The PDK used here is ASAP7 with modified .lib files: the timing, capacitance and power values were changed, while the .lef, .gds and wire RC files are unchanged. All results below are for the modified .lib, and differ from what the original PDK gives.

## config.mk

```make
export PLATFORM = asap7
export DESIGN_NAME = phase_sampler
export DESIGN_NICKNAME = d
export VERILOG_FILES = /design/src/rtl/ising_pkg.sv /design/src/rtl/sync_ff.sv /design/src/rtl/phase_sampler.sv
export SDC_FILE = /design/constraint.sdc
export NUM_CORES = 1
export LEC_CHECK = 0
export BUFFER_PORTS_ARGS = -buffer_cell BUFx4_ASAP7_75t_R
export CAP_MARGIN = 10
export CORE_MARGIN = 1.2
export CORE_UTILIZATION = 60
export CORNER = TC
export DETAILED_ROUTE_END_ITERATION = 7
export GPL_TIMING_DRIVEN = 0
export PLACE_DENSITY_LB_ADDON = 0.25
export SLEW_MARGIN = 10
export SYNTH_ARGS = -nofsm -noshare
export SYNTH_HDL_FRONTEND = slang
export SYNTH_HIERARCHICAL = 1
export SYNTH_MINIMUM_KEEP_SIZE = 0
export SYNTH_SLANG_ARGS = --single-unit
export TC_NLDM_LIB_FILES = /design/modified/asap7sc7p5t_AO_RVT_TT_nldm_211120.lib /design/modified/asap7sc7p5t_INVBUF_RVT_TT_nldm_220122.lib /design/modified/asap7sc7p5t_OA_RVT_TT_nldm_211120.lib /design/modified/asap7sc7p5t_SIMPLE_RVT_TT_nldm_211120.lib /design/modified/asap7sc7p5t_SEQ_RVT_TT_nldm_220123.lib
export TNS_END_PERCENT = 50
```

## constraint.sdc

```tcl
# times in ps, capacitances in fF
create_clock -name clk -period 1060 [get_ports clk]
set_clock_uncertainty 10 [all_clocks]
set_input_delay 159 -clock clk [delete_from_list [all_inputs] [get_ports clk]]
set_output_delay 159 -clock clk [all_outputs]
set_load 0.5 [all_outputs]
```

## src/rtl/ising_pkg.sv

```systemverilog
// Shared definitions for the coupled-oscillator array control path:
// run-controller state encodings and default counter/synchronizer sizing.
package ising_pkg;

    localparam int CNT_W_DEF       = 16;
    localparam int SYNC_STAGES_DEF = 2;

    localparam logic [2:0] ST_IDLE   = 3'd0;
    localparam logic [2:0] ST_HOLD   = 3'd1;
    localparam logic [2:0] ST_RUN    = 3'd2;
    localparam logic [2:0] ST_SAMPLE = 3'd3;
    localparam logic [2:0] ST_DONE   = 3'd4;

    typedef enum logic [2:0] {
        IDLE   = ST_IDLE,
        HOLD   = ST_HOLD,
        RUN    = ST_RUN,
        SAMPLE = ST_SAMPLE,
        DONE   = ST_DONE
    } state_e;

endpackage

```

## src/rtl/sync_ff.sv

```systemverilog
// Multi-stage flip-flop synchronizer for one asynchronous bit; clears to 0.
module sync_ff #(
    parameter int STAGES = 2
) (
    input  logic clk,
    input  logic rst,
    input  logic d_i,
    output logic q_o
);

    logic [STAGES-1:0] ff_q;

    // NOTE: clocked state uses non-blocking (<=) so every stage samples the
    // value its neighbour held before the edge, giving a true shift chain.
    always_ff @(posedge clk or posedge rst) begin
        if (rst) begin
            ff_q <= '0;
        end else begin
            ff_q <= {ff_q[STAGES-2:0], d_i};
        end
    end

    assign q_o = ff_q[STAGES-1];

endmodule

```

## src/rtl/phase_sampler.sv

```systemverilog
// Run controller and majority-vote spin readout for the oscillator array.
// Build option: define PHASE_SAMPLER_TIE_HOLD_EN to keep the previous spin on a tie.
module phase_sampler
    import ising_pkg::*;
#(
    parameter int NUM_SPINS   = 8,
    parameter int CNT_W       = CNT_W_DEF,
    parameter int SYNC_STAGES = SYNC_STAGES_DEF
) (
    input  logic                 clk,
    input  logic                 axi_rst,
    input  logic                 start,
    input  logic [CNT_W-1:0]     hold_cycles,
    input  logic [CNT_W-1:0]     anneal_cycles,
    input  logic [CNT_W-1:0]     window_cycles,
    input  logic [NUM_SPINS-1:0] osc_in,
    input  logic                 ref_osc,
    output logic                 ising_rstn,
    output logic                 busy,
    output logic                 done,
    output logic                 valid,
    output logic [NUM_SPINS-1:0] spins
);

`ifdef PHASE_SAMPLER_TIE_HOLD_EN
    localparam logic TIE_HOLD = 1'b1;
`else
    localparam logic TIE_HOLD = 1'b0;
`endif

    localparam logic [CNT_W-1:0] ONE = CNT_W'(1);

    logic [NUM_SPINS-1:0] sync_osc;
    logic                 sync_ref;
    logic [NUM_SPINS-1:0] mm;

    for (genvar i = 0; i < NUM_SPINS; i++) begin : g_sync_osc
        sync_ff #(.STAGES(SYNC_STAGES)) u_sync_osc (
            .clk (clk),
            .rst (axi_rst),
            .d_i (osc_in[i]),
            .q_o (sync_osc[i])
        );
    end

    sync_ff #(.STAGES(SYNC_STAGES)) u_sync_ref (
        .clk (clk),
        .rst (axi_rst),
        .d_i (ref_osc),
        .q_o (sync_ref)
    );

    // Both paths see the same synchronizer lag, so relative phase is intact.
    assign mm = sync_osc ^ {NUM_SPINS{sync_ref}};

    state_e               state_q;
    logic [CNT_W-1:0]     timer_q;
    logic [CNT_W-1:0]     anneal_q;
    logic [CNT_W-1:0]     window_q;
    logic [CNT_W-1:0]     cnt_q [NUM_SPINS];
    logic [CNT_W-1:0]     cnt_d [NUM_SPINS];
    logic [NUM_SPINS-1:0] spins_q;
    logic [NUM_SPINS-1:0] spins_d;
    logic                 ising_rstn_q;
    logic                 busy_q;
    logic                 done_q;
    logic                 valid_q;

    // Vote includes the final window sample; compare 2*count against W' at CNT_W+1 bits.
    always_comb begin
        // NOTE: every combinational output gets a default first so no path
        // leaves it unassigned, which would otherwise infer a latch.
        spins_d = '0;
        for (int i = 0; i < NUM_SPINS; i++) begin
            cnt_d[i]   = cnt_q[i] + CNT_W'(mm[i]);
            spins_d[i] = ({cnt_d[i], 1'b0} > {1'b0, window_q})
                       | (({cnt_d[i], 1'b0} == {1'b0, window_q}) & TIE_HOLD & spins_q[i]);
        end
    end

    always_ff @(posedge clk or posedge axi_rst) begin
        if (axi_rst) begin
            state_q      <= IDLE;
            timer_q      <= '0;
            anneal_q     <= '0;
            window_q     <= '0;
            spins_q      <= '0;
            ising_rstn_q <= 1'b0;
            busy_q       <= 1'b0;
            done_q       <= 1'b0;
            valid_q      <= 1'b0;
            // NOTE: the per-spin counters are a handful of flops, not a RAM,
            // so they are reset like any other register.
            for (int i = 0; i < NUM_SPINS; i++) cnt_q[i] <= '0;
        end else begin
            done_q <= 1'b0;
            case (state_q)
                IDLE, DONE: begin
                    if (start) begin
                        state_q      <= HOLD;
                        busy_q       <= 1'b1;
                        ising_rstn_q <= 1'b0;
                        valid_q      <= 1'b0;
                        timer_q      <= (hold_cycles == '0) ? '0 : hold_cycles - ONE;
                        anneal_q     <= anneal_cycles;
                        window_q     <= (window_cycles == '0) ? ONE : window_cycles;
                    end
                end
                HOLD: begin
                    if (timer_q == '0) begin
                        ising_rstn_q <= 1'b1;
                        if (anneal_q == '0) begin
                            state_q <= SAMPLE;
                            timer_q <= window_q - ONE;
                            for (int i = 0; i < NUM_SPINS; i++) cnt_q[i] <= '0;
                        end else begin
                            state_q <= RUN;
                            timer_q <= anneal_q - ONE;
                        end
                    end else begin
                        timer_q <= timer_q - ONE;
                    end
                end
                RUN: begin
                    if (timer_q == '0) begin
                        state_q <= SAMPLE;
                        timer_q <= window_q - ONE;
                        for (int i = 0; i < NUM_SPINS; i++) cnt_q[i] <= '0;
                    end else begin
                        timer_q <= timer_q - ONE;
                    end
                end
                SAMPLE: begin
                    for (int i = 0; i < NUM_SPINS; i++) cnt_q[i] <= cnt_d[i];
                    if (timer_q == '0) begin
                        state_q      <= DONE;
                        spins_q      <= spins_d;
                        valid_q      <= 1'b1;
                        done_q       <= 1'b1;
                        busy_q       <= 1'b0;
                        ising_rstn_q <= 1'b0;
                    end else begin
                        timer_q <= timer_q - ONE;
                    end
                end
                default: state_q <= IDLE;
            endcase
        end
    end

    assign ising_rstn = ising_rstn_q;
    assign busy       = busy_q;
    assign done       = done_q;
    assign valid      = valid_q;
    assign spins      = spins_q;

endmodule

```

## asap7_excerpts/config.mk

```make
# Excerpt of asap7/config.mk
# A value set with ?= is a default, which the design's own settings replace.
export DONT_USE_CELLS          = *x1p*_ASAP7* *xp*_ASAP7*
export DONT_USE_CELLS          += SDF* ICG*
export IO_PLACER_H             ?= M4
export IO_PLACER_V             ?= M5
export MIN_ROUTING_LAYER       ?= M2
export MIN_CLK_ROUTING_LAYER   ?= M4
export MAX_ROUTING_LAYER       ?= M7
```

## asap7_excerpts/tech.lef

```lef
# Excerpt of asap7/lef/asap7_tech_1x_201209.lef
LAYER M1
  TYPE ROUTING ;
  DIRECTION VERTICAL ;
  PITCH 0.036 ;
  WIDTH 0.018 ;
END M1
LAYER M2
  TYPE ROUTING ;
  DIRECTION HORIZONTAL ;
  WIDTH 0.018 ;
  PITCH 0.045 0.036 ;
END M2
LAYER M3
  TYPE ROUTING ;
  DIRECTION VERTICAL ;
  PITCH 0.036 ;
  WIDTH 0.018 ;
END M3
LAYER M4
  TYPE ROUTING ;
  DIRECTION HORIZONTAL ;
  PITCH 0.048 ;
  WIDTH 0.024 ;
END M4
LAYER M5
  TYPE ROUTING ;
  DIRECTION VERTICAL ;
  PITCH 0.048 ;
  WIDTH 0.024 ;
END M5
LAYER M6
  TYPE ROUTING ;
  DIRECTION HORIZONTAL ;
  PITCH 0.064 ;
  WIDTH 0.032 ;
END M6
LAYER M7
  TYPE ROUTING ;
  DIRECTION VERTICAL ;
  PITCH 0.064 ;
  WIDTH 0.032 ;
  TYPE ROUTING ;
  DIRECTION VERTICAL ;
END M7
# Excerpt of asap7/lef/asap7sc7p5t_28_R_1x_220121a.lef
SITE asap7sc7p5t
  CLASS CORE ;
  SIZE 0.054 BY 0.270 ;
END asap7sc7p5t
```

## asap7_excerpts/setRC.tcl

```tcl
# Excerpt of asap7/setRC.tcl
# Resistance in kohm and capacitance in fF, per um of wire. Final timing uses extracted values instead.
set_layer_rc -layer M2 -resistance 4.62311E-02 -capacitance 1.84542E-01
set_layer_rc -layer M3 -resistance 3.63251E-02 -capacitance 1.53955E-01
set_layer_rc -layer M4 -resistance 2.03083E-02 -capacitance 1.89434E-01
set_layer_rc -layer M5 -resistance 1.93005E-02 -capacitance 1.71593E-01
set_layer_rc -layer M6 -resistance 1.18619E-02 -capacitance 1.76146E-01
set_layer_rc -layer M7 -resistance 1.25311E-02 -capacitance 1.47030E-01
set_wire_rc -signal -resistance 3.23151E-02 -capacitance 1.73323E-01
set_wire_rc -clock -resistance 5.13971E-02 -capacitance 1.44549E-01
```

## asap7_excerpts/modified/cells.lib

```liberty
/* modified .lib (not the original values) */
/* An excerpt, not the whole library; the values are the modified ones that the flow read. It holds,
   for a selection of cell families, the type with the most instances after synthesis of run 1. Some
   cells of the worst setup path after synthesis of run 1 are included. Delay tables are given for
   some arcs of that path, cut to the rows and columns near its slews and loads. Of an arc's
   conditions, only those that set its delay on the path are kept. The other tables are samples, cut
   to their first index points. Units and nominal conditions, the same in each file, are given once.
   Everything else is left out. */
/* /design/modified/asap7sc7p5t_AO_RVT_TT_nldm_211120.lib (modified) */
library (asap7sc7p5t_AO_RVT_TT_nldm_211120) {
  delay_model : table_lookup;
  capacitive_load_unit (1,ff);
  leakage_power_unit : "1pW";
  time_unit : "1ps";
  voltage_unit : "1V";
  nom_voltage : 0.7;
  lu_table_template (delay_template_7x7_x1) {
    variable_1 : input_net_transition;
    variable_2 : total_output_net_capacitance;
  }
  power_lut_template (power_template_7x7_x1) {
    variable_1 : input_transition_time;
    variable_2 : total_output_net_capacitance;
  }
  cell (AO21x1_ASAP7_75t_R) {
    area : 0.08748;
    leakage_power () {
      value : 112.84;
    }
    pin (Y) {
      direction : output;
      function : "(A1 * A2) + (B)";
      timing () {
        related_pin : "B";
        timing_sense : positive_unate;
        timing_type : combinational;
        when : "(!A1 * A2)";
        cell_fall (delay_template_7x7_x1) {
          index_1 ("5, 10");
          index_2 ("0.72, 1.44");
          values ( \
            "16.2318, 18.6117", \
            "17.2056, 19.5857" \
          );
        }
      }
      internal_power () {
        related_pin : "B";
        when : "(!A1 * !A2)";
        rise_power (power_template_7x7_x1) {
          index_1 ("5, 10, 20");
          index_2 ("0.72, 1.44, 2.88");
          values ( \
            "0.0646861, 0.0672806, 0.0694048", \
            "0.0620237, 0.0644717, 0.0666739", \
            "0.059415, 0.0614782, 0.0642573" \
          );
        }
      }
    }
    pin (A1) {
      direction : input;
      capacitance : 0.561585;
    }
    pin (A2) {
      direction : input;
      capacitance : 0.57572;
    }
    pin (B) {
      direction : input;
      capacitance : 0.576444;
    }
  }
  cell (AO32x1_ASAP7_75t_R) {
    area : 0.11664;
    pin (Y) {
      direction : output;
      function : "(A1 * A2 * A3) + (B1 * B2)";
      timing () {
        related_pin : "A3";
        timing_sense : positive_unate;
        timing_type : combinational;
        when : "(A1 * A2 * B1 * !B2)";
        cell_fall (delay_template_7x7_x1) {
          index_1 ("5, 10");
          index_2 ("0.72, 1.44, 2.88");
          values ( \
            "23.2811, 25.9728, 30.4015", \
            "24.3783, 27.0602, 31.5314" \
          );
        }
      }
    }
    pin (A1) {
      direction : input;
      capacitance : 0.507423;
    }
    pin (A2) {
      direction : input;
      capacitance : 0.421041;
    }
    pin (A3) {
      direction : input;
      capacitance : 0.46998;
    }
    pin (B1) {
      direction : input;
      capacitance : 0.447482;
    }
    pin (B2) {
      direction : input;
      capacitance : 0.405144;
    }
  }
}
/* /design/modified/asap7sc7p5t_INVBUF_RVT_TT_nldm_220122.lib (modified) */
library (asap7sc7p5t_INVBUF_RVT_TT_nldm_211120) {
  lu_table_template (delay_template_7x7_x1) {
    variable_1 : input_net_transition;
    variable_2 : total_output_net_capacitance;
  }
  cell (BUFx2_ASAP7_75t_R) {
    area : 0.0729;
    leakage_power () {
      value : 83.2199;
    }
    pin (Y) {
      direction : output;
      function : "A";
    }
    pin (A) {
      direction : input;
      capacitance : 0.673192;
    }
  }
  cell (BUFx3_ASAP7_75t_R) {
    area : 0.08748;
    pin (Y) {
      direction : output;
      function : "A";
      timing () {
        related_pin : "A";
        timing_sense : positive_unate;
        timing_type : combinational;
        cell_fall (delay_template_7x7_x1) {
          index_1 ("5, 10");
          index_2 ("2.88, 5.76, 11.52");
          values ( \
            "11.5087, 13.8015, 17.858", \
            "12.5455, 14.8374, 18.9077" \
          );
        }
      }
    }
    pin (A) {
      direction : input;
      capacitance : 0.793283;
    }
  }
  cell (INVx1_ASAP7_75t_R) {
    area : 0.04374;
    leakage_power () {
      value : 28.6489;
    }
    pin (Y) {
      direction : output;
      function : "!A";
      timing () {
        related_pin : "A";
        timing_sense : negative_unate;
        timing_type : combinational;
        cell_rise (delay_template_7x7_x1) {
          index_1 ("5, 10, 20");
          index_2 ("0.72, 1.44");
          values ( \
            "4.835, 6.88887", \
            "6.08955, 8.13113", \
            "8.11524, 10.688" \
          );
        }
      }
    }
    pin (A) {
      direction : input;
      capacitance : 0.508341;
    }
  }
}
/* /design/modified/asap7sc7p5t_OA_RVT_TT_nldm_211120.lib (modified) */
library (asap7sc7p5t_OA_RVT_TT_nldm_211120) {
  lu_table_template (delay_template_7x7_x1) {
    variable_1 : input_net_transition;
    variable_2 : total_output_net_capacitance;
  }
  cell (OA21x2_ASAP7_75t_R) {
    area : 0.10206;
    leakage_power () {
      value : 135.145;
    }
    pin (Y) {
      direction : output;
      function : "(A1 * B) + (A2 * B)";
      timing () {
        related_pin : "A2";
        timing_sense : positive_unate;
        timing_type : combinational;
        cell_fall (delay_template_7x7_x1) {
          index_1 ("10, 20");
          index_2 ("1.44, 2.88");
          values ( \
            "16.8256, 19.1468", \
            "18.9365, 21.2568" \
          );
        }
      }
    }
    pin (A1) {
      direction : input;
      capacitance : 0.504762;
    }
    pin (A2) {
      direction : input;
      capacitance : 0.532251;
    }
    pin (B) {
      direction : input;
      capacitance : 0.521115;
    }
  }
}
/* /design/modified/asap7sc7p5t_SIMPLE_RVT_TT_nldm_211120.lib (modified) */
library (asap7sc7p5t_SIMPLE_RVT_TT_nldm_211120) {
  lu_table_template (delay_template_7x7_x1) {
    variable_1 : input_net_transition;
    variable_2 : total_output_net_capacitance;
  }
  power_lut_template (power_template_7x7_x1) {
    variable_1 : input_transition_time;
    variable_2 : total_output_net_capacitance;
  }
  cell (AND3x1_ASAP7_75t_R) {
    area : 0.08748;
    leakage_power () {
      value : 89.6764;
    }
    pin (Y) {
      direction : output;
      function : "(A * B * C)";
      timing () {
        related_pin : "A";
        timing_sense : positive_unate;
        timing_type : combinational;
        cell_rise (delay_template_7x7_x1) {
          index_1 ("5, 10, 20");
          index_2 ("0.72, 1.44");
          values ( \
            "15.3322, 17.9799", \
            "16.2393, 18.9201", \
            "18.2456, 20.8493" \
          );
        }
      }
    }
    pin (A) {
      direction : input;
      capacitance : 0.737194;
    }
    pin (B) {
      direction : input;
      capacitance : 0.691269;
    }
    pin (C) {
      direction : input;
      capacitance : 0.690362;
    }
  }
  cell (MAJx2_ASAP7_75t_R) {
    area : 0.13122;
    leakage_power () {
      value : 175.01;
    }
    pin (Y) {
      direction : output;
      function : "(A * B) + (A * C) + (B * C)";
      timing () {
        related_pin : "A";
        timing_sense : positive_unate;
        timing_type : combinational;
        cell_rise (delay_template_7x7_x1) {
          index_1 ("5, 10");
          index_2 ("1.44, 2.88");
          values ( \
            "12.4297, 14.6353", \
            "13.2758, 15.477" \
          );
        }
      }
    }
    pin (A) {
      direction : input;
      capacitance : 0.615547;
    }
    pin (B) {
      direction : input;
      capacitance : 1.16154;
    }
    pin (C) {
      direction : input;
      capacitance : 0.98778;
    }
  }
  cell (NAND2x1_ASAP7_75t_R) {
    area : 0.08748;
    leakage_power () {
      value : 94.8849;
    }
    pin (Y) {
      direction : output;
      function : "(!A) + (!B)";
      timing () {
        related_pin : "A";
        timing_sense : negative_unate;
        timing_type : combinational;
        cell_rise (delay_template_7x7_x1) {
          index_1 ("5, 10, 20");
          index_2 ("0.72, 1.44, 2.88");
          values ( \
            "8.30168, 10.673, 15.2982", \
            "9.674, 12.1232, 16.733", \
            "12.6006, 15.0036, 19.6705" \
          );
        }
      }
    }
    pin (A) {
      direction : input;
      capacitance : 0.940674;
    }
    pin (B) {
      direction : input;
      capacitance : 0.940814;
    }
  }
  cell (NOR2x1_ASAP7_75t_R) {
    area : 0.08748;
    leakage_power () {
      value : 70.574;
    }
    pin (Y) {
      direction : output;
      function : "(!A * !B)";
      timing () {
        related_pin : "A";
        timing_sense : negative_unate;
        timing_type : combinational;
        cell_rise (delay_template_7x7_x1) {
          index_1 ("5, 10");
          index_2 ("0.72, 1.44, 2.88");
          values ( \
            "8.07165, 10.5117, 15.3186", \
            "9.37932, 11.8386, 16.6705" \
          );
        }
      }
    }
    pin (A) {
      direction : input;
      capacitance : 1.22166;
    }
    pin (B) {
      direction : input;
      capacitance : 1.24096;
    }
  }
  cell (OR3x1_ASAP7_75t_R) {
    area : 0.08748;
    leakage_power () {
      value : 78.0413;
    }
    pin (Y) {
      direction : output;
      function : "(A) + (B) + (C)";
    }
    pin (A) {
      direction : input;
      capacitance : 0.544188;
    }
    pin (B) {
      direction : input;
      capacitance : 0.508817;
    }
    pin (C) {
      direction : input;
      capacitance : 0.50908;
    }
  }
  cell (OR5x1_ASAP7_75t_R) {
    area : 0.11664;
    pin (Y) {
      direction : output;
      function : "(A) + (B) + (C) + (D) + (E)";
      timing () {
        related_pin : "E";
        timing_sense : positive_unate;
        timing_type : combinational;
        cell_fall (delay_template_7x7_x1) {
          index_1 ("5, 10, 20");
          index_2 ("0.72, 1.44, 2.88, 5.76");
          values ( \
            "26.3484, 28.9918, 33.1933, 40.0752", \
            "26.9875, 29.6096, 33.8354, 40.7149", \
            "28.0806, 30.7057, 34.9281, 41.8065" \
          );
        }
      }
    }
    pin (A) {
      direction : input;
      capacitance : 0.475328;
    }
    pin (B) {
      direction : input;
      capacitance : 0.432094;
    }
    pin (C) {
      direction : input;
      capacitance : 0.430566;
    }
    pin (D) {
      direction : input;
      capacitance : 0.431145;
    }
    pin (E) {
      direction : input;
      capacitance : 0.465468;
    }
  }
  cell (TIEHIx1_ASAP7_75t_R) {
    area : 0.04374;
    leakage_power () {
      value : 0.561173;
    }
    pin (H) {
      direction : output;
      function : "1";
    }
  }
  cell (XNOR2x2_ASAP7_75t_R) {
    area : 0.16038;
    leakage_power () {
      value : 222.345;
    }
    pin (Y) {
      direction : output;
      function : "(A * B) + (!A * !B)";
      timing () {
        related_pin : "A";
        timing_sense : positive_unate;
        timing_type : combinational;
        when : "B";
        cell_rise (delay_template_7x7_x1) {
          index_1 ("5, 10");
          index_2 ("1.44, 2.88");
          values ( \
            "15.194, 17.7582", \
            "15.9951, 18.559" \
          );
        }
      }
      internal_power () {
        related_pin : "B";
        when : "!A";
        rise_power (power_template_7x7_x1) {
          index_1 ("5, 10");
          index_2 ("1.44, 2.88, 5.76");
          values ( \
            "0.465206, 0.472653, 0.479969", \
            "0.461445, 0.468583, 0.475632" \
          );
        }
      }
    }
    pin (A) {
      direction : input;
      capacitance : 0.807304;
    }
    pin (B) {
      direction : input;
      capacitance : 0.780489;
    }
  }
}
/* /design/modified/asap7sc7p5t_SEQ_RVT_TT_nldm_220123.lib (modified) */
library (asap7sc7p5t_SEQ_RVT_TT_nldm_220123) {
  lu_table_template (delay_template_7x7) {
    variable_1 : input_net_transition;
    variable_2 : total_output_net_capacitance;
  }
  power_lut_template (passive_power_template_7x1) {
    variable_1 : input_transition_time;
  }
  cell (DFFASRHQNx1_ASAP7_75t_R) {
    area : 0.37908;
    leakage_power () {
      value : 265.471;
    }
    pin (QN) {
      direction : output;
      function : "IQN";
      timing () {
        related_pin : "CLK";
        timing_sense : non_unate;
        timing_type : rising_edge;
        cell_rise (delay_template_7x7) {
          index_1 ("5, 10");
          index_2 ("0.72, 1.44, 2.88");
          values ( \
            "34.3616, 37.8366, 43.5511", \
            "35.5172, 38.9911, 44.7094" \
          );
        }
      }
    }
    pin (CLK) {
      direction : input;
      capacitance : 0.509189;
      internal_power () {
        when : "(!D * !RESETN * !SETN * !QN)";
        rise_power (passive_power_template_7x1) {
          index_1 ("5, 10");
          values ( \
            "0.234972, 0.232415" \
          );
        }
      }
    }
    pin (D) {
      direction : input;
      capacitance : 0.617847;
    }
    pin (RESETN) {
      direction : input;
      capacitance : 0.813769;
    }
    pin (SETN) {
      direction : input;
      capacitance : 1.1874;
    }
    ff (IQN,IQNN) {
      clear : "!SETN";
      clocked_on : "CLK";
      next_state : "!D";
      preset : "!RESETN";
    }
  }
}
```

# results with the modified .lib
# The excerpt's cells in the synthesized netlist of run 1
[synth_cells_by_type]
columns = ["cell_type", "n", "area_um2"]
rows = [
  ["AO21x1", 229, 20.033],
  ["DFFASRHQNx1", 209, 79.228],
  ["OA21x2", 166, 16.942],
  ["INVx1", 144, 6.299],
  ["BUFx2", 128, 9.331],
  ["XNOR2x2", 106, 17.000],
  ["NAND2x1", 94, 8.223],
  ["OR3x1", 85, 7.436],
  ["AND3x1", 63, 5.511],
  ["AO32x1", 39, 4.549],
  ["NOR2x1", 32, 2.799],
  ["OR5x1", 21, 2.449],
  ["MAJx2", 15, 1.968],
  ["TIEHIx1", 10, 0.437],
  ["BUFx3", 2, 0.175],
  ["other types (24)", 549, 63.758],
  ["all cells", 1892, 246.140],
]

# Cell delays on the worst setup path before layout of run 1
# Ideal clock, no wire load.
[synth_launch]
path_type = "input to register"
input_arrival_ps = 159.0
[synth_arcs]
columns = ["cell_type", "pins", "edges", "input_slew_ps", "fanout", "output_load_fF", "cell_delay_ps"]
rows = [
  ["OR5x1", "E to Y", "fall to fall", 0.0, 4, 2.39, 31.1],
  ["OR5x1", "E to Y", "fall to fall", 16.4, 4, 3.19, 35.3],
  ["OR3x1", "C to Y", "fall to fall", 19.5, 4, 3.19, 24.2],
  ["OR3x1", "C to Y", "fall to fall", 16.3, 4, 2.86, 23.1],
  ["OR3x1", "C to Y", "fall to fall", 15.1, 4, 2.37, 21.8],
  ["OA21x2", "A2 to Y", "fall to fall", 13.3, 1, 0.79, 16.5],
  ["BUFx3", "A to Y", "fall to fall", 6.2, 8, 5.72, 14.0],
  ["AO32x1", "B2 to Y", "fall to fall", 10.6, 1, 0.58, 23.1],
  ["AO21x1", "B to Y", "fall to fall", 8.6, 1, 0.47, 16.1],
  ["AO32x1", "A3 to Y", "fall to fall", 6.5, 1, 0.61, 23.2],
]
[synth_path_end]
arrival_ps = 387.4
required_time_ps = 1044.3
setup_slack_ps = 657.0

# results with the modified .lib
==> results.md, run 1 <==
• completed — result of the run
• 22.7 µm — Die Y-Extent
• primary input — startpoint kind of the worst setup timing path
• 39 — count of different cell masters after synthesis
• flop — Critical Path End Type
• 61.0% — effective utilization at floorplan
• 0 — max-slew violations
• 4 — detailed-router iteration count before antenna repair
• 0 — DRC violation count after routing
• 0.000800 W — overall power of the completed layout
• 566 — Iteration-0 DRC Markers
• 184 nW — leakage dissipation
• 14.6% — Global Route Usage Sum
• 1480 µV — maximum ir drop on the vdd rail
• 6350 µm — final WL
• 24 — number of CTS-inserted buffers
• 9620 µm — global-route wire length before repair
• AO21x1_ASAP7_75t_R — most common cell in the synthesized netlist
• 41 — Ys Warns
• 8 — Max Fanout on Critical Path
• 3060 µm — wire length on M3
• DFFASRHQNx1_ASAP7_75t_R — dominant cell type by area after synthesis
• 35.0% — portion of the clock cycle consumed by the worst path in the final layout
• 64.1% — worst slew slack as a fraction of its limit
• 0 — total count of hold-check failures in the final report
• 209 — CTS sink count
• 67.7% — share of the core filled with cells in the final layout
• 3 — buffer depth of the longest clock path
• 10 ps — clock-pin slew on the worst setup and hold paths
• 404 µm² — core region area
• 62 ps — insertion delay of the later-clocked pin in the worst-skew pair
• 1060 µm — M4 routed WL
• 0 — Gates resized, CTS repair
• 100% — ys async rst share
• 32.2% — fraction of post-synthesis cell area in the top cell type by area
• BUFx4_ASAP7_75t_R — root buffer cell
• 0 ps — Setup Total Neg Slack
• 0 — number of failing setup endpoints in the final timing report
• 115 ps — worst-margin pin slew
• 0.130 µm² — average footprint of a synthesized cell
• 74 — row count
• 2.70 µm — routed length per placed instance
• AO21x1_ASAP7_75t_R, DFFASRHQNx1_ASAP7_75t_R, OA21x2_ASAP7_75t_R — leading post-synthesis cells by instance count
• built — TritonCTS clock tree
• 0 — reported max-cap violation count
• 34.1% — share of post-route cells with drive strength above 1
• 246 µm² — cell area after technology mapping
• 1104 ps — Worst Path Required
• primary input to flop — classification of the worst setup path
• 2.69 GHz — highest clock rate
• 1892 — post-synthesis instance total
• 1 — number of H-tree levels
• 0 — DRT antenna net count
• 11.0% — area growth from synthesis to final layout
• 8.67 — Vias/cell
• 2930 nW/µm² — pwr/cell area
• 22.7 µm — die span in x
• 0 — post-CTS setup buffer count
• 0 — CTS Hold Bufs
• 0 — gr ovfl total
• 0.612 — global placer's final weighted congestion
• DFFASRHQNx1_ASAP7_75t_R — dominant synthesized flop cell
• 17700 — via count of the first global-routing pass
• 2252 — number of nets in the finished design
• 513 µm² — area of the die
• 371 ps — Tmin final
• 72 — number of primary I/O pins
• 45 — largest net degree at the start of global routing
• DFFASRHQNx1_ASAP7_75t_R, AO21x1_ASAP7_75t_R, XNOR2x2_ASAP7_75t_R — top cells by area, synth
• 71 — buffers added on ports
• 20400 — total via count in the routed design
• false — unrepaired setup endpoints after global routing
• 0 — Diodes inserted
• 2181 — Filler Cells Inserted
• 415 ps — arrival time of data at the critical path endpoint
• 2070 µm — wire length the detailed router placed on M2
• 209 — #FFs+latches synth
• 32.2% — Seq/Total Area, Yosys
• 4840 µm — placed wire-length estimate
• flop to flop — kind of path behind the tightest hold check
-- final timing paths --
kind / from / end / slack (ps) / cells past startpoint
max: hold_cycles[3] / timer_q[1]$_DFFE_PP0P_ / 689 / 11
min: g_sync_osc[6].u_sync_osc/ff_q[0]$_DFF_PP0_ / g_sync_osc[6].u_sync_osc/ff_q[1]$_DFF_PP0_ / 21 / 1
max reg2reg: anneal_q[0]$_DFFE_PP0P_ / timer_q[8]$_DFFE_PP0P_ / 709 / 10
min reg2reg: g_sync_osc[6].u_sync_osc/ff_q[0]$_DFF_PP0_ / g_sync_osc[6].u_sync_osc/ff_q[1]$_DFF_PP0_ / 21 / 1
max in group asynchronous: axi_rst / spins[6]$_DFFE_PP0P_ / 795 / 5
min in group asynchronous: axi_rst / g_sync_osc[6].u_sync_osc/ff_q[1]$_DFF_PP0_ / 98 / 2
-- power by group --
group / internal (W) / total (W) / leakage [nW] / switching [W]
registers: 0.000179 / 0.000226 / 29.7 / 0.0000463
logic: 0.000172 / 0.000411 / 150 / 0.000239
clock network: 0.0000729 / 0.000164 / 3.88 / 0.0000913
-- logic make-up (layout without fill, tap and decap cells) --
logic type / count (synthesis) / after routing / share of synthesized area, %
AND/OR/NAND/NOR: 511 / 511 / 19.4
buffers and inverters: 301 / 416 / 7.22
XOR/XNOR: 127 / 127 / 8.28
flip-flops: 209 / 209 / 32.2
other: 10 / 209 / 0.178
AO/OA/AOI/OAI: 719 / 719 / 31.9
adder cells (fa/ha/maj): 15 / 15 / 0.800
-- placed cells by master, fill, tap and decap left out, types with 51 or more instances in the layout --
cell                     instances
AO21x1_ASAP7_75t_R             229
DFFASRHQNx1_ASAP7_75t_R        209
TIEHIx1_ASAP7_75t_R            209
OA21x2_ASAP7_75t_R             166
INVx1_ASAP7_75t_R              152
BUFx2_ASAP7_75t_R              128
XNOR2x2_ASAP7_75t_R            106
NAND2x1_ASAP7_75t_R             94
OR3x1_ASAP7_75t_R               85
OAI21x1_ASAP7_75t_R             85
BUFx4_ASAP7_75t_R               74
OR2x2_ASAP7_75t_R               69
AND3x1_ASAP7_75t_R              63
OR4x1_ASAP7_75t_R               51
-- metrics by stage --
step / setup slack (ps) / std cells / instance area, µm² / hold slack (ps)
after floorplan: 483 / 2091 / 255 / 22.4
after global placement: 322 / 2310 / 266 / 23.1
after detailed placement: 632 / 2314 / 268 / 23.2
after CTS: 693 / 2354 / 273 / 20.6
after global routing: 687 / 2354 / 273 / 22.3
final: 689 / 2354 / 273 / 20.8
-- area by class of cell --
cell class              instances  area [µm²]  share of cell area [%]
plain buffers                 130        9.51                    3.48
clock buffers                  26        4.36                    1.60
clock inverters                14       0.685                   0.251
inverters                     171        8.30                    3.04
multi-input cells            1372         149                    54.4
flip-flops and latches        209        79.2                    29.0
well taps                     148        4.32                    1.58
tie cells                     209        9.14                    3.35
repair buffers                 75        9.00                    3.29
-- layer usage --
| layer | up-vias | global-route usage (%) | share of wire, % |
|---|---|---|---|
| M1 | 7204 | - | - |
| M2 | 11200 | 35.1 | 33 |
| M3 | 1883 | 29.6 | 48 |
| M4 | 154 | 4.39 | 17 |
| M5 | 4 | 2.33 | 2.5 |
| M6 | 0 | 0 | 0.063 |
| M7 | - | 0 | 0 |
-- state kept, by name, indices dropped and copies added (netlist names), 2 cells and up --
signal,flops
g_sync_osc.u_sync_osc/ff_q,16
u_sync_ref/ff_q,2
state_q,3
anneal_q,16
spins,8
timer_q,16
window_q,16
cnt_q,128
-- worst max-delay path: stages --
cell and delay, ps:
BUFx4_ASAP7_75t_R 15, OR5x1_ASAP7_75t_R 33, OR5x1_ASAP7_75t_R 36, OR3x1_ASAP7_75t_R 25, OR3x1_ASAP7_75t_R 24, OR3x1_ASAP7_75t_R 23, OA21x2_ASAP7_75t_R 17, BUFx3_ASAP7_75t_R 15
AO32x1_ASAP7_75t_R 25, AO21x1_ASAP7_75t_R 17, AO32x1_ASAP7_75t_R 24
(Power assumes the default switching activity.)
==> inputs of run 2 (changes only) <==
CORE_UTILIZATION = 57   (was 60)
clock period = 300 ps   (was 1060 ps; I/O delays follow)
# results with the modified .lib
==> run 2 against run 1 <==
The run now ends with negative setup slack unresolved. Sequential share of layout area fell by 1.1 points. Non-clock buffer count rose by 124. Cell area rose by 4.1%. Total power rose to 3.6 times the previous value. Combinational power rose to 3.7 times the previous value. Critical path type is now flop to flop. Largest power group unchanged.
==> results.md, run 2 (synthesis results as in run 1) <==
• 40 ps — Largest stage delay, worst path, +4 ps
• flop — startpoint kind of the worst setup timing path
• 746 — Iteration-0 DRC Markers, +32%
• 309 ps — Tmin final
• 209 — CTS sink count, unchanged
• 4 — detailed-router iteration count before antenna repair, unchanged
• 38.2% — share of post-route cells with drive strength above 1, +4.0 points
• 353 ps — arrival time of data at the critical path endpoint, -62 ps
• 76 — row count, +2.7%
• 9730 µm — global-route wire length before repair, +1.1%
• flop to flop — classification of the worst setup path
• 3.32 ps — worst slack on hold paths, -17.5 ps
• 267 µm² — placed instance area, -0.27%
• 537 µm² — area of the die, +4.7%
• 66.8% — share of the core filled with cells in the final layout, -0.89 points
• 0 — reported max-cap violation count, unchanged
• 5270 µV — maximum ir drop on the vdd rail, +260%
• AO21x1_ASAP7_75t_R, DFFASRHQNx1_ASAP7_75t_R, TIEHIx1_ASAP7_75t_R — commonest non-fill, non-tap cells in the layout
• 0 — DRC violation count after routing, unchanged
• 4810 µm — placed wire-length estimate, -0.71%
• 6560 µm — final WL, +3.3%
• 103% — portion of the clock cycle consumed by the worst path in the final layout
• 2.64 µm — routed length per placed instance, -2.2%
• 7 — Max Fanout on Critical Path, -1
• 0.611 — global placer's final weighted congestion, -0.13%
• 0 — Diodes inserted, unchanged
• DFFASRHQNx1_ASAP7_75t_R — cell with the largest stage delay on the worst path
• 193 nW — leakage dissipation, +4.8%
• 150 µm² — area taken by multi-input logic gates, +0.68%
• 79.2 µm² — area taken by flip-flops and latches, unchanged
• 57.8% — effective utilization at floorplan, -3.2 points
• 23.2 µm — die span in x, +2.3%
• 17700 — via count of the first global-routing pass, +0.21%
• 76 — largest net degree at the start of global routing, +69%
• 8.47 — Vias/cell, -2.3%
• 71 — buffers added on ports, unchanged
• 2221 — Filler Cells Inserted, +1.8%
• 23.2 µm — Die Y-Extent, +2.3%
• 10300 nW/µm² — pwr/cell area, +250%
• flop — Critical Path End Type
• true — unrepaired setup endpoints after global routing
• 15.5% — area growth from synthesis to final layout
• 11 ps — clock-pin slew on the worst setup and hold paths, about the same
• primary input to flop — kind of path behind the tightest hold check
• 14.1% — Global Route Usage Sum, -0.50 points
• 0 — gr ovfl total, unchanged
• 63 ps — insertion delay of the later-clocked pin in the worst-skew pair, about the same
• 2 — number of failing setup endpoints in the final timing report, +2
• 3.24 GHz — highest clock rate
• cnt_q — Largest Register
• AO21x1_ASAP7_75t_R — most common cell after layout, fill and taps aside
• 21100 — total via count in the routed design, +3.2%
• 11 — FF-to-FF path depth, +1
• 4 — number of cells on the worst hold path, +3
• built — TritonCTS clock tree
• negative setup slack — violations in the final reports
• 426 µm² — core region area, +5.4%
• -8.67 ps — setup slack of the critical path after layout, -698 ps
• 184 ps — worst-margin pin slew, +68.8 ps
• 2376 — number of nets in the finished design, +5.5%
• 128 — max FFs per register, unchanged
• BUFx4_ASAP7_75t_R — root buffer cell
• 42.5% — worst slew slack as a fraction of its limit, -22 points
• 0 — max-slew violations, unchanged
• 344 ps — Worst Path Required, -759 ps
• finished, violations left — result of the run
• 0 — DRT antenna net count, unchanged
• 72 — number of primary I/O pins, unchanged
• 284 µm² — Non-Filler Cell Area, Final, +4.1%
• 0 — total count of hold-check failures in the final report, unchanged
• 1 — number of H-tree levels, unchanged
• INVx3 > XNOR2x2 > OR5x1 > BUFx3 > OR5x1 > OA211x2 > OA211x2 > AO221x1 > AO221x1 > AO21x1 > AND2x2 — critical path, cell by cell
• 3 — buffer depth of the longest clock path, unchanged
• 24 — number of CTS-inserted buffers, unchanged
==> run 2: changes by cell type in the layout (fill, tap and decap cells not counted), moves of 3 or more <==
cell and change:
BUFx2_ASAP7_75t_R +75, BUFx3_ASAP7_75t_R +45, BUFx6f_ASAP7_75t_R +6, AND5x1_ASAP7_75t_R -3
AND5x2_ASAP7_75t_R +3, OR3x1_ASAP7_75t_R -3, OR3x2_ASAP7_75t_R +3
==> run 2: final timing paths <==
kind                                                             from                                         end  slack, ps
max                                      u_sync_ref/ff_q[1]$_DFF_PP0_                        spins[5]$_DFFE_PP0P_         -9
min                                                 anneal_cycles[15]                    anneal_q[15]$_DFFE_PP0P_          3
max reg2reg                              u_sync_ref/ff_q[1]$_DFF_PP0_                        spins[5]$_DFFE_PP0P_         -9
min reg2reg                g_sync_osc[3].u_sync_osc/ff_q[0]$_DFF_PP0_  g_sync_osc[3].u_sync_osc/ff_q[1]$_DFF_PP0_         21
max in group asynchronous                                     axi_rst                        spins[6]$_DFFE_PP0P_        136
min in group asynchronous                                     axi_rst                     window_q[2]$_DFFE_PP0P_          9
==> run 2: layer usage <==
metal	GRT usage, %	part of all wire (%)	routed length (µm)
M6	0	0.23	15
M7	0	0	0
M5	2.67	2.7	177
M4	4.07	16	1080
M2	34.4	33	2150
M3	28.1	48	3140
==> run 2: worst max-delay path, delay by kind of cell, from the launching register on <==
kind	cells	cell delay [ps]
AO/OA/AOI/OAI	5	122
buffers and inverters	2	27
XOR/XNOR	1	30
AND/OR/NAND/NOR	3	67
flip-flops	1	40
==> run 2: per-stage QoR <==
stage	setup WS, ps	setup TNS [ps]	std cells	total power [W]
4_1_cts	-5.63	-6.44	2441	0.00288
2_1_floorplan	1.58	0	2091	0.00195
5_1_grt	-11.5	-25.3	2486	0.00301
6_report	-8.67	-10.5	2486	0.00292
3_5_place_dp	-40.8	-1950	2316	0.00222
3_3_place_gp	-66.2	-11178	2314	0.00220
==> run 2: cell type report <==
| cell class | count | area share (%) |
|---|---|---|
| Tap cell | 152 | 1.56 |
| Tie cell | 209 | 3.22 |
| Buffer | 126 | 3.39 |
| Clock inverter | 16 | 0.287 |
| Clock buffer | 28 | 1.68 |
| Sequential cell | 209 | 27.9 |
| Inverter | 171 | 2.93 |
| Multi-Input combinational cell | 1372 | 52.7 |
| Timing Repair Buffer | 203 | 6.43 |
==> run 2: report_power, final <==
part / switching, W / internal [W]
Clock: 0.000330 / 0.000285
Sequential: 0.000145 / 0.000633
Combinational: 0.000883 / 0.000643
==> run 2: what timing repair did <==
item                                   4_1_cts  5_1_grt
setup buffers                               17       25
pin swaps                                    9       34
endpoints found under the hold margin       60       26
gates cloned                                 0        0
hold buffers                                64       24
resized for setup                           15       16
setup endpoints to repair                  136       41
==> inputs of run 3 (changes only) <==
CORE_UTILIZATION = 60   (was 57)
clock period = 395 ps   (was 300 ps; I/O delays follow)
# results with the modified .lib
==> run 3 against run 2 <==
Sequential share of layout area rose by 1.0 points. Cell area is 3.5% lower. The run now ends clean. Sequential power shrank 22%. Highest routed layer unchanged. Wire length shrank 2.3%. Largest cell class unchanged.
==> results.md, run 3 (synthesis results as in run 1) <==
• 8.60 — Vias/cell, +1.5%
• 6410 µm — final WL, -2.3%
• false — unrepaired setup endpoints after global routing
• 2.85 GHz — highest clock rate, -12%
• 17400 — via count of the first global-routing pass, -1.8%
• 513 µm² — area of the die, -4.5%
• flop to flop — classification of the worst setup path
• 61.0% — effective utilization at floorplan, +3.2 points
• 0 — DRT antenna net count, unchanged
• 2164 — Filler Cells Inserted, -2.6%
• completed — result of the run
• 4810 µm — placed wire-length estimate, about the same
• 20400 — total via count in the routed design, -3.1%
• cnt_q — Largest Register
• 0 — number of failing setup endpoints in the final timing report, -2
• 74 — row count, -2.6%
• 0 — gr ovfl total, unchanged
• 7930 nW/µm² — pwr/cell area, -23%
• 404 µm² — core region area, -5.2%
• 11 ps — clock-pin slew on the worst setup and hold paths, about the same
• 11.5% — area growth from synthesis to final layout
• 0 — reported max-cap violation count, unchanged
• 24 — number of CTS-inserted buffers, unchanged
• 3 — buffer depth of the longest clock path, unchanged
• 71 — buffers added on ports, unchanged
• 4 — detailed-router iteration count before antenna repair, unchanged
• 56.5 ps — Place WS, +97.3 ps
• 1 — number of H-tree levels, unchanged
• 551 — Iteration-0 DRC Markers, -26%
• flop — Critical Path End Type
• 9590 µm — global-route wire length before repair, -1.4%
• 440 ps — Worst Path Required, +96 ps
• DFFASRHQNx1_ASAP7_75t_R — cell with the largest stage delay on the worst path
• 0 ps — Setup Total Neg Slack, +10.5 ps
• 0.616 — global placer's final weighted congestion, +0.77%
• 79.2 µm² — area taken by flip-flops and latches, unchanged
• AO21x1_ASAP7_75t_R, DFFASRHQNx1_ASAP7_75t_R, TIEHIx1_ASAP7_75t_R — commonest non-fill, non-tap cells in the layout
• flop — startpoint kind of the worst setup timing path
• 167 ps — worst-margin pin slew, -16.6 ps
• 128 — max FFs per register, unchanged
• BUFx4_ASAP7_75t_R — root buffer cell
• built — TritonCTS clock tree
• 88.8% — portion of the clock cycle consumed by the worst path in the final layout, -14 points
• 2 — worst path buffer plus inverter count, unchanged
• 184 nW — leakage dissipation, -4.4%
• 4170 µV — maximum ir drop on the vdd rail, -21%
• 0 — max-slew violations, unchanged
• 59 ps — Largest stage delay, worst path, +18 ps
• 274 µm² — Non-Filler Cell Area, Final, -3.5%
• 82 — largest net degree at the start of global routing, +7.9%
• 209 — CTS sink count, unchanged
• 34.8% — share of post-route cells with drive strength above 1, -3.3 points
• 22.7 µm — Die Y-Extent, -2.3%
• 0 — Diodes inserted, unchanged
• 396 ps — arrival time of data at the critical path endpoint, +43 ps
• 149 µm² — area taken by multi-input logic gates, -0.67%
• 22.7 µm — die span in x, -2.3%
• 44 ps — register-to-register setup slack, +53 ps
• 72 — number of primary I/O pins, unchanged
• 2269 — number of nets in the finished design, -4.5%
• primary input to flop — kind of path behind the tightest hold check
• 351 ps — Tmin final, +41.9 ps
• 14.6% — Global Route Usage Sum, +0.50 points
• 47.7% — worst slew slack as a fraction of its limit, +5.2 points
• 267 µm² — placed instance area, about the same
• simple AND/OR/NAND/NOR gates — Top delay family on crit path
• 0 — DRC violation count after routing, unchanged
• AND5x1 > AND5x1 > AND4x1 > AND3x1 > OA21x2 > OAI21x1 > BUFx2 > BUFx2 > AO21x1 > OA21x2 — critical path, cell by cell
• 10 — Max Fanout on Critical Path, +3
• 2.70 µm — routed length per placed instance, +2.4%
• 0 — total count of hold-check failures in the final report, unchanged
• AO21x1_ASAP7_75t_R — most common cell after layout, fill and taps aside
• 64 ps — insertion delay of the later-clocked pin in the worst-skew pair, about the same
• 44.4 ps — setup slack of the critical path after layout, +53.1 ps
## run 3: cell types whose count changed in the layout (fill, tap and decap cells not counted), moves of 3 or more
cell	delta
INVx4_ASAP7_75t_R	+3
INVx1_ASAP7_75t_R	-5
AND5x2_ASAP7_75t_R	-3
BUFx2_ASAP7_75t_R	-56
OR3x2_ASAP7_75t_R	-3
BUFx6f_ASAP7_75t_R	-6
AND5x1_ASAP7_75t_R	+3
OR3x1_ASAP7_75t_R	+3
BUFx3_ASAP7_75t_R	-45
## run 3: timing repair
item | 4_1_cts | 5_1_grt
setup buffers | 0 | 0
endpoints found under the hold margin | 27 | 0
gates resized for setup | 0 | 0
endpoints found under the setup margin | 0 | 0
hold buffers | 19 | 0
## run 3: area by class of cell
type                            count  area share (%)
Buffer                            130            3.46
Clock buffer                       27            1.67
Clock inverter                     15           0.430
Inverter                          171            3.03
Multi-Input combinational cell   1372            54.2
Sequential cell                   209            28.9
Tap cell                          148            1.57
Tie cell                          209            3.33
Timing Repair Buffer               92            3.46
## run 3: path summary, 6_finish.rpt
check | cells after the start | endpoint | from
setup / recovery | 10 | cnt_q[14]$_DFFE_PP0P_ | anneal_q[0]$_DFFE_PP0P_
hold / removal | 3 | state_q[2]$_DFFE_PP0P_ | start
setup reg to reg | 10 | cnt_q[14]$_DFFE_PP0P_ | anneal_q[0]$_DFFE_PP0P_
hold reg to reg | 1 | g_sync_osc[5].u_sync_osc/ff_q[1]$_DFF_PP0_ | g_sync_osc[5].u_sync_osc/ff_q[0]$_DFF_PP0_
max in group asynchronous | 4 | cnt_q[15]$_DFFE_PP0P_ | axi_rst
min in group asynchronous | 3 | g_sync_osc[5].u_sync_osc/ff_q[1]$_DFF_PP0_ | axi_rst
## run 3: per-stage QoR
stage	std cells	power [W]	hold WS [ps]	utilization, %
floorplan	2091	0.00148	22.4	-
CTS	2373	0.00215	1.59	68.0
finish	2373	0.00218	4.30	68.0
detailed placement	2312	0.00168	23.0	66.3
global route	2373	0.00224	0.352	68.0
global placement	2310	0.00167	23.0	66.0
## run 3: routing by layer
layer | wire [µm] | GRT usage, % | part of all wire [%] | vias up
M7 | 0 | 0 | 0 | -
M6 | 4 | 0 | 0.062 | 0
M5 | 197 | 2.82 | 3.1 | 4
M4 | 1060 | 4.28 | 17 | 174
M3 | 3090 | 29.4 | 48 | 1909
M2 | 2050 | 35.1 | 32 | 11100
M1 | - | - | - | 7240
## run 3: worst reg2reg max path, stage by stage, from the launching register on
cell and delay (ps):
DFFASRHQNx1_ASAP7_75t_R 59, AND5x1_ASAP7_75t_R 44, AND5x1_ASAP7_75t_R 44, AND4x1_ASAP7_75t_R 34
AND3x1_ASAP7_75t_R 19, OA21x2_ASAP7_75t_R 15, OAI21x1_ASAP7_75t_R 19, BUFx2_ASAP7_75t_R 31
BUFx2_ASAP7_75t_R 27, AO21x1_ASAP7_75t_R 25, OA21x2_ASAP7_75t_R 15
## run 3: report_power, final
group	internal, W	total [W]	switching [W]
sequential	0.000481	0.000604	0.000123
clock	0.000212	0.000472	0.000260
combinational	0.000461	0.00110	0.000640
